**src/rtl/muldiv_sequencer.sv**
```systemverilog
// rtl/muldiv_sequencer.sv - iterative signed multiply/divide sequencer feeding the Hi/Lo registers
// Optional MULDIV_EARLY_OUT_EN: multiply exits once the remaining multiplier bits are zero.
module muldiv_sequencer #(
  parameter int WIDTH = 32,
  parameter int CNT_W = 6
) (
  input  logic             clk,
  input  logic             reset,
  input  logic             start_mult,
  input  logic             start_div,
  input  logic [WIDTH-1:0] op_a,
  input  logic [WIDTH-1:0] op_b,
  output logic             busy,
  output logic             done,
  output logic             hilo_load,
  output logic [WIDTH-1:0] hi,
  output logic [WIDTH-1:0] lo,
  output logic             divby0flag
);

  typedef enum logic [2:0] {S_IDLE, S_MUL, S_DIV, S_FIX, S_DONE} state_t;

  state_t             r_state;
  state_t             w_next;
  logic [CNT_W-1:0]   r_cnt;
  logic [2*WIDTH-1:0] r_acc;
  logic [2*WIDTH-1:0] r_sh;
  logic [WIDTH-1:0]   r_q;
  logic [WIDTH-1:0]   r_rem;
  logic               r_neg_lo;
  logic               r_neg_hi;
  logic               r_is_div;
  logic               r_divby0;
  logic [WIDTH-1:0]   r_hi;
  logic [WIDTH-1:0]   r_lo;

  logic [WIDTH-1:0]   w_abs_a;
  logic [WIDTH-1:0]   w_abs_b;
  logic               w_last;
  logic [WIDTH:0]     w_rem_sh;
  logic [WIDTH:0]     w_trial;
  logic [2*WIDTH-1:0] w_prod;

  assign w_abs_a  = op_a[WIDTH-1] ? -op_a : op_a;
  assign w_abs_b  = op_b[WIDTH-1] ? -op_b : op_b;
  assign w_last   = (r_cnt == CNT_W'(WIDTH - 1));
  // Shifted remainder never exceeds WIDTH bits, so bit WIDTH of the trial is the borrow.
  assign w_rem_sh = {r_rem, r_q[WIDTH-1]};
  assign w_trial  = w_rem_sh - {1'b0, r_sh[WIDTH-1:0]};
  assign w_prod   = r_neg_lo ? -r_acc : r_acc;

  assign hi = r_hi;
  assign lo = r_lo;

  always_ff @(posedge clk or negedge reset) begin
    if (!reset) r_state <= S_IDLE;
    else        r_state <= w_next;
  end

  always_comb begin
    w_next     = r_state;
    busy       = 1'b0;
    done       = 1'b0;
    hilo_load  = 1'b0;
    divby0flag = 1'b0;
    case (r_state)
      S_IDLE: begin
        if (start_mult)     w_next = S_MUL;
        else if (start_div) w_next = (op_b == '0) ? S_DONE : S_DIV;
      end
      S_MUL: begin
        busy = 1'b1;
`ifdef MULDIV_EARLY_OUT_EN
        if (w_last || (r_q == '0)) w_next = S_FIX;
`else
        if (w_last) w_next = S_FIX;
`endif
      end
      S_DIV: begin
        busy = 1'b1;
        if (w_last) w_next = S_FIX;
      end
      S_FIX: begin
        busy   = 1'b1;
        w_next = S_DONE;
      end
      S_DONE: begin
        busy       = 1'b1;
        done       = 1'b1;
        hilo_load  = ~r_divby0;
        divby0flag = r_divby0;
        w_next     = S_IDLE;
      end
      default: w_next = S_IDLE;
    endcase
  end

  always_ff @(posedge clk or negedge reset) begin
    if (!reset) begin
      r_cnt    <= '0;
      r_acc    <= '0;
      r_sh     <= '0;
      r_q      <= '0;
      r_rem    <= '0;
      r_neg_lo <= 1'b0;
      r_neg_hi <= 1'b0;
      r_is_div <= 1'b0;
      r_divby0 <= 1'b0;
      r_hi     <= '0;
      r_lo     <= '0;
    end else begin
      case (r_state)
        S_IDLE: begin
          if (start_mult) begin
            r_acc    <= '0;
            r_sh     <= {{WIDTH{1'b0}}, w_abs_a};
            r_q      <= w_abs_b;
            r_neg_lo <= op_a[WIDTH-1] ^ op_b[WIDTH-1];
            r_is_div <= 1'b0;
            r_divby0 <= 1'b0;
            r_cnt    <= '0;
          end else if (start_div) begin
            r_rem    <= '0;
            r_q      <= w_abs_a;
            r_sh     <= {{WIDTH{1'b0}}, w_abs_b};
            r_neg_lo <= op_a[WIDTH-1] ^ op_b[WIDTH-1];
            r_neg_hi <= op_a[WIDTH-1];
            r_is_div <= 1'b1;
            r_divby0 <= (op_b == '0);
            r_cnt    <= '0;
          end
        end
        // Multiplicand moves left instead of the product moving right, so an
        // early exit leaves the accumulator already aligned.
        S_MUL: begin
          if (r_q[0]) r_acc <= r_acc + r_sh;
          r_sh  <= r_sh << 1;
          r_q   <= r_q >> 1;
          r_cnt <= r_cnt + CNT_W'(1);
        end
        S_DIV: begin
          if (w_trial[WIDTH]) begin
            r_rem <= w_rem_sh[WIDTH-1:0];
            r_q   <= {r_q[WIDTH-2:0], 1'b0};
          end else begin
            r_rem <= w_trial[WIDTH-1:0];
            r_q   <= {r_q[WIDTH-2:0], 1'b1};
          end
          r_cnt <= r_cnt + CNT_W'(1);
        end
        S_FIX: begin
          if (r_is_div) begin
            r_lo <= r_neg_lo ? -r_q : r_q;
            r_hi <= r_neg_hi ? -r_rem : r_rem;
          end else begin
            {r_hi, r_lo} <= w_prod;
          end
        end
        default: ;
      endcase
    end
  end

endmodule

```
**config.mk**
```make
export PLATFORM = asap7
export DESIGN_NAME = muldiv_sequencer
export DESIGN_NICKNAME = d
export VERILOG_FILES = /design/src/rtl/muldiv_sequencer.sv
export SDC_FILE = /design/constraint.sdc
export NUM_CORES = 1
export LEC_CHECK = 0
export BUFFER_PORTS_ARGS = -buffer_cell BUFx2_ASAP7_75t_R
export CAP_MARGIN = 30
export CORE_ASPECT_RATIO = 0.8
export CORE_MARGIN = 2
export CORE_UTILIZATION = 35
export CORNER = TC
export DETAILED_ROUTE_END_ITERATION = 6
export GPL_TIMING_DRIVEN = 0
export PLACE_DENSITY = 0.54
export SKIP_LAST_GASP = 1
export SYNTH_ARGS = -nofsm -noshare
export SYNTH_HDL_FRONTEND = slang
export SYNTH_SLANG_ARGS = --single-unit
```
**constraint.sdc**
```tcl
# times in ps, capacitances in fF
create_clock -name clk -period 450 [get_ports clk]
set_clock_uncertainty 15 [all_clocks]
set_input_delay 112.5 -clock clk [delete_from_list [all_inputs] [get_ports clk]]
set_output_delay 112.5 -clock clk [all_outputs]
set_load 2 [all_outputs]
```
==> run summary, run 1 <==
Post-place setup slack - -101 ps
Adder-Cell Fraction of Synth Area - 2.09%
Failing checks - setup timing
Worst Setup Path Type - flip-flop to flip-flop
Later-pin clock latency in the skew report - 97 ps
Synth unique cells - 49
# DRC - 0
First-pass GRT wire length - 19.4 mm
Ys flop type - DFFASRHQNx1
Final Non-Filler Cells - 3,953
Die Y - 34.3 um
Core Util, Final - 40.0%
Tot Pwr - 7.22 mW
# rows - 111
CP Max Fanout - 8
Fin crit period - 511 ps
Max Cap Violations - 0
TritonCTS clock tree - built
XOR/XNOR Fraction of Synth Area - 15.8%
# IOs - 136
Antenna-violating nets left - 0
First-pass iteration count of the detailed router - 4
Final setup fails - 79
Worst slew pin tran - 250 ps
Pin count of the biggest net entering global routing - 82
N_diodes - 0
GRT Total Usage - 11.2%
CP Launch Type - flip-flop
Fin Setup TNS - -2729 ps
Nets - 3,735
M3 wire len - 6.07 mm
Synth Warn # - 1
Clock Path Buffers - 3
Simple-Gate Fraction of Synth Area - 19.4%
Setup ws final - -61.1 ps
Final hold slack - 9.95 ps
Routed wl M4 - 1.93 mm
Peak supply drop - 6.05 mV
Post-synth ARST share - 100%
Die area - 1440 sq um
Slew margin rel. - 21.8%
1st-iter DRT viols - 854
Seq/Total Area, Yosys - 25.4%
GR Overflow Total - 0
Vias - 34,200
Flops & latches, synth - 269
FF-to-FF path depth - 15
Largest family of logic cells by synthesized area - compound AO/OA/AOI/OAI gates
Tcrit/Tclk final - 114%
# clock sinks - 269
Layout area overhead - 12.8%
Die width - 41.9 um
Crit path DAT - 569 ps
RSZ-0062 raised after global routing - yes
IO Port Bufs - 134
Cells after DPL - 3,821
Synth Cell Area - 402 sq um
Worst Setup SP - r_sh[0]
Endpoints failing hold - 0
Avg Cell Area, Syn - 0.128 sq um
Static Leak - 390 nW
Post-DP HPWL - 11.2 mm
GP Congestion - 0.623
Compound-Gate Fraction of Synth Area - 30.3%
PD cells - 15,900 nW/um^2
Initial Utilization - 35.5%
Number of global-route vias before repair - 28,000
Min-Delay Path Class - primary input to async pin
CP endpoint kind - flip-flop
Num CTS Buffers - 19
DRT M2 WL - 5.78 mm
Wire per inst - 3.59 um
CTS Root Cell - BUFx8
Routed wire length - 14.2 mm
Post-place instance area - 433 sq um
R2R setup slack - -61 ps
Max Fclk - 1.96 GHz
Reg clk slew, reported paths - 16 ps
Outcome - complete, but fails checks
CP required - 508 ps
Reg2Reg Capture Point - r_rem[29]
Mapped Cells - 3,138
Post-route cell area - 453 sq um
Layout cell share with drive strength beyond 1 - 43.5%
H-tree levels - 1
Worst R2R Start - r_sh[0]
Core ar. - 1130 sq um
Hold_buf cts - 0
Via-to-Cell Ratio - 8.66
Fin. max-slew vios - 0
[cells in the final DEF, fill, tap and decap left out, drive strengths merged, types with 16 or more instances in the layout]
cell type / instances
BUF: 525
AO21: 384
XNOR2: 271
DFFASRHQN: 269
TIEHI: 269
INV: 197
AND2: 191
OAI21: 157
OA21: 148
AND3: 146
NAND2: 133
XOR2: 123
OR3: 106
OA211: 96
OR2: 85
AOI21: 82
NOR2: 79
AND4: 75
MAJ: 61
OA22: 45
AO221: 43
AO22: 42
OAI22: 34
OR4: 17
AO32: 16
[final cells by class]
class	instances	area [sq um]
buffer	263	21.1
clock buffer	25	6.56
clock inverter	6	0.831
fill	5904	680
inverter	192	8.53
multi-input combinational	2414	274
sequential	269	102
tap	278	8.11
tie	269	11.8
timing repair buffer	237	20.5
[worst max-delay path, stage by stage, from the launching register on]
cell and delay (ps):
DFFASRHQNx1 60, BUFx6f 23, INVx4 8, AND2x4 18, FAx1 22, AO21x1 33, AO211x2 27, AO33x2 46
OA211x2 36, OA211x2 36, OR3x1 34, BUFx6f 23, BUFx12f 22, NAND2x2 28, AND3x1 30, OR2x2 19
[how the worst max path moves through the flow]
stage | depth (start not counted) | endpoint
floorplan | 10 | r_q[29]
detailed placement | 11 | r_q[25]
CTS | 15 | r_rem[29]
finish | 15 | r_rem[29]
global route | 15 | r_rem[29]
global placement | 1 | r_q[15]
[cell usage after synthesis, types with 45 or more instances]
cell type,count,area share [%]
OR3x1,106,2.3
BUFx2,256,4.6
NOR2x1,79,1.7
AO21x1,384,8.4
OR2x2,85,1.9
INVx1,189,2.1
XOR2x2,123,4.9
MAJx2,61,2.0
AND4x1,75,1.9
AOI21x1,82,2.4
OA211x2,96,2.8
AND2x2,189,4.1
NAND2x1,132,2.9
DFFASRHQNx1,269,25
OA22x2,45,1.6
XNOR2x2,255,10
OA21x2,148,3.8
AND3x1,146,3.2
OAI21x1,157,4.6
[layer usage]
metal  GRT usage [%]  part of all wire (%)
M5              2.01                   2.8
M4              4.89                    14
M7                 0                     0
M6                 0                 0.035
M3              19.9                    43
M2              28.4                    41
[flip-flops by register name, summed over array words and instances (netlist names)]
signal and cells:
r_is_div 1, r_q 32, r_cnt 6, r_divby0 1, r_rem 32, r_sh 64
r_neg_hi 1, lo 32, r_state 3, hi 32, r_neg_lo 1, r_acc 64
[kinds of logic (layout without fill, tap and decap cells)]
logic type | count (synthesis) | in the layout
other | 1 | 269
XOR/XNOR | 394 | 394
adder cells (fa/ha/maj) | 63 | 63
flip-flops | 269 | 269
buffers and inverters | 455 | 723
AND/OR/NAND/NOR | 863 | 864
AO/OA/AOI/OAI | 1093 | 1093
[report_power, final]
part	total, mW	leakage (nW)	internal, mW	switching [mW]
registers	1.20	43.7	0.978	0.221
clock network	0.598	10.9	0.312	0.286
logic	5.42	335	2.50	2.92
[repair_timing]
item / 4_1_cts / 5_1_grt
endpoints found under the setup margin: 101 / 83
gates resized for setup: 80 / 15
gates cloned: 2 / 1
setup buffers: 72 / 27
pin swaps: 55 / 50
(Power assumes the default switching activity.)
==> run 2, diff against run 1 <==
- ABC_AREA: unset -> 1
==> run 2 against run 1 <==
  * The flow now finishes without violations
  * Global-route usage barely moved
  * First-iteration DRC count fell by 4.3%
  * Utilization fell by 1.3 points
  * Wire length rose by 6.5%
  * Die area rose by 8.9%
  * Critical endpoint is now r_q[0]
  * Largest power group unchanged
==> run summary, run 2 <==
GRT Total Usage - 11.2% (-0.019 points)
Most frequent cells in the layout - 622 x INVx1, 435 x NOR2x1, 391 x OAI21x1
Final setup fails - 0 (-100%)
Most frequent cells after synthesis - 625 x INVx1, 437 x NOR2x1, 391 x OAI21x1
H-tree levels - 1 (unchanged)
Filler cells - 6,760 (+14%)
Clock Path Buffers - 3 (unchanged)
Vias - 37,000 (+8.1%)
Wire per inst - 3.27 um (-8.8%)
GP Congestion - 0.642 (+3.0%)
Largest registers - r_acc (64), r_sh (64)
PD cells - 18,400 nW/um^2 (+16%)
Via-to-Cell Ratio - 8.01 (-7.5%)
Peak supply drop - 6.57 mV (+8.6%)
CTS Root Cell - BUFx8
Post-synth top area cell - DFFASRHQNx1
Tcrit/Tclk final - 98.4% (-15 points)
Crit path DAT - 496 ps (-73 ps)
Register Area - 102 sq um (unchanged)
# IOs - 136 (unchanged)
Mapped Cells - 3,849 (+23%)
# clock sinks - 269 (unchanged)
Avg Cell Area, Syn - 0.115 sq um (-10%)
Fin Setup TNS - 0 ps (+2729 ps)
Layout cell share with drive strength beyond 1 - 23.2% (-20 points)
R2R setup slack - 7 ps (+68 ps)
Cell Chain, Critical Path - XNOR2x2 > AND2x2 > NAND2x1 > NOR2x1 > AND2x2 > OAI21x1 > NAND2x1 > XOR2x2 > BUFx12f > AOI21x1 > OAI21x1
CP required - 503 ps (-5 ps)
Max Fclk - 2.26 GHz (+15%)
Fin. max-slew vios - 0 (unchanged)
Worst Setup Path Type - flip-flop to flip-flop
Die area - 1560 sq um (+8.9%)
N_diodes - 0 (unchanged)
Slew margin rel. - 21.7% (-0.078 points)
FF-to-FF path depth - 11 (-4)
Max Cap Violations - 0 (unchanged)
IO Port Bufs - 134 (unchanged)
Pin count of the biggest net entering global routing - 75 (-8.5%)
Synth Warn # - 1 (unchanged)
Multi-input gate area - 298 sq um (+9.1%)
RSZ-0062 raised after global routing - yes
Static Leak - 354 nW (-9.3%)
Ys flop type - DFFASRHQNx1
CP max-delay cell - DFFASRHQNx1
1st-iter DRT viols - 817 (-4.3%)
CP Launch Type - flip-flop
Largest cells by area after synthesis - DFFASRHQNx1 23%, OAI21x1 10%, AOI21x1 8.8%
Later-pin clock latency in the skew report - 97 ps (about the same)
Num CTS Buffers - 19 (unchanged)
Nets - 4,382 (+17%)
# rows - 117 (+5.4%)
Core ar. - 1250 sq um (+11%)
Layout area overhead - 9.67%
Die Y - 35.8 um (+4.3%)
WP buf/inv - 1 (-3)
Die width - 43.7 um (+4.4%)
CP endpoint kind - flip-flop
Worst slew pin tran - 250 ps (+0.250 ps)
Synth Cell Area - 442 sq um (+10%)
First-pass GRT wire length - 20.9 mm (+7.7%)
Tot Pwr - 8.93 mW (+24%)
Yosys top cell area share - 23.1% (-2.3 points)
Delay-heaviest family, CP - simple AND/OR/NAND/NOR gates
Post-DP HPWL - 12.9 mm (+15%)
TritonCTS clock tree - built
CP max stage delay - 96 ps (+36 ps)
GR Overflow Total - 0 (unchanged)
Worst R2R Start - r_rem[15]
Seq/Total Area, Yosys - 23.1% (-2.3 points)
Most common cell in the synthesized netlist - INVx1
First-pass iteration count of the detailed router - 5 (+1)
Number of global-route vias before repair - 30,200 (+8.0%)
Post-synth ARST share - 100% (unchanged)
Outcome - complete, no violations
Reg clk slew, reported paths - 17 ps (about the same)
Fin crit period - 443 ps (-68.3 ps)
Antenna-violating nets left - 0 (unchanged)
Reg2Reg Capture Point - r_q[0]
CP Max Fanout - 10 (+2)
Most common cell after layout, fill and taps aside - INVx1
Routed wire length - 15.1 mm (+6.5%)
Flops & latches, synth - 269 (unchanged)
# DRC - 0 (unchanged)
Endpoints failing hold - 0 (unchanged)
Hold_buf cts - 0 (unchanged)
Min-Delay Path Class - primary input to async pin
Initial Utilization - 35.3% (-0.16 points)
Synth unique cells - 43 (-12%)
## run 2: cell count changes after synthesis, moves of 61 or more
cell	before	now
AOI21x1	82	334
OR2x2	85	24
NOR2x1	79	437
AO21x1	384	213
OR3x1	106	43
NAND2x1	132	379
OA211x2	96	5
OAI21x1	157	391
BUFx2	256	139
INVx1	189	625
XNOR2x2	255	59
## run 2: repair_timing
item	4_1_cts	5_1_grt
setup buffers	9	31
pin swaps	2	9
resized for setup	17	8
endpoints found under the setup margin	53	39
## run 2: logic make-up (layout without fill, tap and decap cells)
logic type      count (synthesis)  after routing  synth area share [%]
simple gates                 1297           1297                  27.1
compound gates               1227           1227                  31.5
buf+inv                       810           1017                  9.44
flops                         269            269                  23.1
xor+xnor                      239            239                  8.68
fa+ha+maj                       6              6                 0.211
other cells                     1            269               0.00990
## run 2: metrics by stage
| step | setup slack (ps) | instance area (sq um) | hold slack (ps) | std cells | utilization [%] |
|---|---|---|---|---|---|
| finish | 7.24 | 485 | 16.0 | 4617 | 38.7 |
| CTS | -7.76 | 482 | 9.60 | 4588 | 38.5 |
| floorplan | 26.0 | 454 | 39.8 | 4117 | - |
| global route | -1.33 | 485 | 14.3 | 4617 | 38.7 |
| detailed placement | -47.4 | 473 | 43.6 | 4547 | 37.8 |
| global placement | -248 | 472 | 43.3 | 4544 | 37.7 |
## run 2: routing by layer
layer	track usage (%)	wire length, um	up-vias
M2	29.4	6460	21100
M7	0	0	-
M5	1.08	230	8
M3	19.8	6450	2519
M1	-	-	13200
M4	4.66	1980	192
M6	0	3	0
## run 2: worst max path at each step
stage	start	end	slack (ps)	depth (start not counted)
after CTS	r_state[2]	busy	-8	6
after global placement	reset	r_sh[58]	-248	1
after global routing	r_q[31]	r_rem[9]	-1	13
after detailed placement	r_sh[1]	r_q[0]	-47	12
final	r_rem[15]	r_q[0]	7	11
after floorplan	r_q[31]	r_q[0]	26	13
## run 2: layout make-up
| cell class | instances | share of cell area (%) |
|---|---|---|
| clock inverters | 10 | 0.250 |
| inverters | 637 | 5.80 |
| flip-flops and latches | 269 | 21.0 |
| clock buffers | 23 | 1.25 |
| plain buffers | 170 | 2.85 |
| tie cells | 269 | 2.43 |
| multi-input cells | 2769 | 61.6 |
| well taps | 293 | 1.76 |
| repair buffers | 177 | 3.04 |
## run 2: power by group
group | total [mW] | internal, mW | switching [mW]
clock network | 0.598 | 0.295 | 0.303
registers | 1.43 | 1.07 | 0.360
logic | 6.90 | 2.65 | 4.24
total | 8.93 | 4.02 | 4.91
==> run 3, diff against run 2 <==
==> constraint.sdc (replaced) <==
# times in ps, capacitances in fF
create_clock -name clk -period 450 [get_ports clk]
set_clock_uncertainty 15 [all_clocks]
set_input_delay 90 -clock clk [delete_from_list [all_inputs] [get_ports clk]]
set_output_delay 90 -clock clk [all_outputs]
set_load 2 [all_outputs]
==> run 3 against run 2 <==
  * Die area unchanged
  * Sequential share of layout area is essentially flat
  * Register-to-register slack about the same
  * Utilization about the same
  * Count of clock-buffer cells in the layout is the same
  * Worst hold slack lost 4.3 ps
  * Largest power group unchanged
  * Final cell count is 0.11% higher
  * Largest cell class unchanged
  * Wire length hardly changed
  * Design area is essentially flat
  * First-iteration DRC count fell by 2.2%
  * Non-clock buffer count rose by 5
  * Highest routed layer unchanged
  * Clock power about the same
==> run summary, run 3 (synthesis gave the netlist of run 2 again) <==
CTS Root Cell - BUFx8
Number of global-route vias before repair - 30,200 (+0.040%)
Fin crit period - 442 ps (-0.307 ps)
First-pass GRT wire length - 20.9 mm (about the same)
Worst R2R Start - r_rem[15]
Outcome - complete, no violations
Core ar. - 1250 sq um (unchanged)
# rows - 117 (unchanged)
CP required - 502 ps (about the same)
# clock sinks - 269 (unchanged)
Largest registers - r_acc (64), r_sh (64)
IO Port Bufs - 134 (unchanged)
GP Congestion - 0.642 (unchanged)
Vias - 36,900 (-0.18%)
Peak supply drop - 6.72 mV (+2.3%)
Nets - 4,387 (+0.11%)
Max Fclk - 2.26 GHz (about the same)
Most frequent cells in the layout - 622 x INVx1, 435 x NOR2x1, 391 x OAI21x1
Wire per inst - 3.27 um (-0.13%)
Post-route cell area - 485 sq um (about the same)
N_diodes - 0 (unchanged)
Sw Share - 55.0% (about the same)
CP endpoint kind - flip-flop
GR Overflow Total - 0 (unchanged)
Endpoints failing hold - 0 (unchanged)
Most common cell after layout, fill and taps aside - INVx1
Reg clk slew, reported paths - 17 ps (about the same)
Tcrit/Tclk final - 98.3% (about the same)
RSZ-0062 raised after global routing - yes
Reg2Reg Capture Point - r_q[0]
Power share of the combinational group - 77.3% (about the same)
Initial Utilization - 35.3% (unchanged)
1st-iter DRT viols - 799 (-2.2%)
H-tree levels - 1 (unchanged)
PD cells - 18,400 nW/um^2 (about the same)
GRT Total Usage - 11.2% (about the same)
Routed wire length - 15.1 mm (about the same)
Internal Power - 4.02 mW (+0.15%)
Final hold slack - 11.7 ps (-4.33 ps)
Final setup fails - 0 (unchanged)
Fin. max-slew vios - 0 (unchanged)
Crit path to - r_q[0]
CP Launch Type - flip-flop
Worst Setup Path Type - flip-flop to flip-flop
# DRC - 0 (unchanged)
Die Y - 35.8 um (unchanged)
CP Max Fanout - 10 (unchanged)
TritonCTS clock tree - built
First-pass iteration count of the detailed router - 4 (-1)
Layout cell share with drive strength beyond 1 - 23.3% (+0.089 points)
Worst slew pin tran - 213 ps (-37.8 ps)
R2R setup slack - 8 ps (about the same)
Via-to-Cell Ratio - 7.99 (-0.29%)
Later-pin clock latency in the skew report - 96 ps (about the same)
Die area - 1560 sq um (unchanged)
Post-DP HPWL - 12.9 mm (unchanged)
Post-place instance area - 473 sq um (unchanged)
Die width - 43.7 um (unchanged)
# IOs - 136 (unchanged)
Switching pwr - 4.91 mW (about the same)
Crit path DAT - 495 ps (-2 ps)
Flop pwr share - 16.0% (about the same)
Layout area overhead - 9.77% (about the same)
Min-Delay Path Class - primary input to async pin
Worst Setup SP - r_rem[15]
Clock power share - 6.7% (about the same)
FF-to-FF path depth - 11 (unchanged)
Num CTS Buffers - 19 (unchanged)
Tot Pwr - 8.93 mW (about the same)
Static Leak - 354 nW (+0.21%)
Slew margin rel. - 33.5% (+12 points)
Clock Path Buffers - 3 (unchanged)
Max Cap Violations - 0 (unchanged)
Antenna-violating nets left - 0 (unchanged)
Pin count of the biggest net entering global routing - 75 (unchanged)
==> run 3: cell types whose count changed in the layout (fill, tap and decap cells not counted), sizes merged <==
cell,previous run,this run
BUF,370,375
==> run 3: power by group through the flow <==
stage                     sequential [mW]  combinational, mW  clock, mW
after CTS                            1.45               6.72      0.601
final                                1.43               6.90      0.597
after floorplan                      1.34               5.57          0
after detailed placement             1.48               6.66          0
after global placement               1.48               6.64          0
after global routing                 1.45               7.15      0.625
==> run 3: timing repair <==
action                     4_1_cts  5_1_grt
pin swaps                        2        8
setup buffers                    9       33
hold endpoints to repair        37        0
setup endpoints to repair       51       39
hold buffers                     1        0
gates resized for setup         11        8
==> run 3: routing by layer <==
metal / track usage, % / routed length, um
M7: 0 / 0
M5: 1.08 / 229
M6: 0 / 10
M4: 4.63 / 1990
M3: 19.8 / 6450
M2: 29.4 / 6440
==> run 3: worst max-delay path: stages, from the launching register on <==
cell         delay (ps)
DFFASRHQNx1          96
XNOR2x2              55
AND2x2               28
NAND2x1              20
NOR2x1               21
AND2x2               27
OAI21x1               8
NAND2x1              20
XOR2x2               56
BUFx12f              29
AOI21x1              14
OAI21x1              15
==> run 3: area by class of cell <==
class,instances,area (sq um)
buffer,172,14.0
clock buffer,23,6.08
clock inverter,10,1.21
fill,6760,767
inverter,637,28.1
multi-input combinational,2769,298
sequential,269,102
tap,293,8.54
tie,269,11.8
timing repair buffer,180,15.0
==> run 3: worst min path at each step <==
stage,end,slack (ps),cells after the start
finish,lo[2],12,2
global route,lo[8],9,2
CTS,r_acc[29],4,2
detailed placement,lo[9],44,1
global placement,lo[5],43,1
floorplan,lo[3],40,1
==> run 3: metrics by stage <==
stage	setup TNS [ps]	instances	utilization, %	worst slack [ps]
5_1_grt	-2.07	4622	38.7	-2.07
3_5_place_dp	-1239	4547	37.8	-47.4
3_3_place_gp	-52899	4544	37.7	-226
6_report	0	4622	38.7	7.55
4_1_cts	-4.24	4589	38.5	-4.24
2_1_floorplan	0	4117	-	26.0
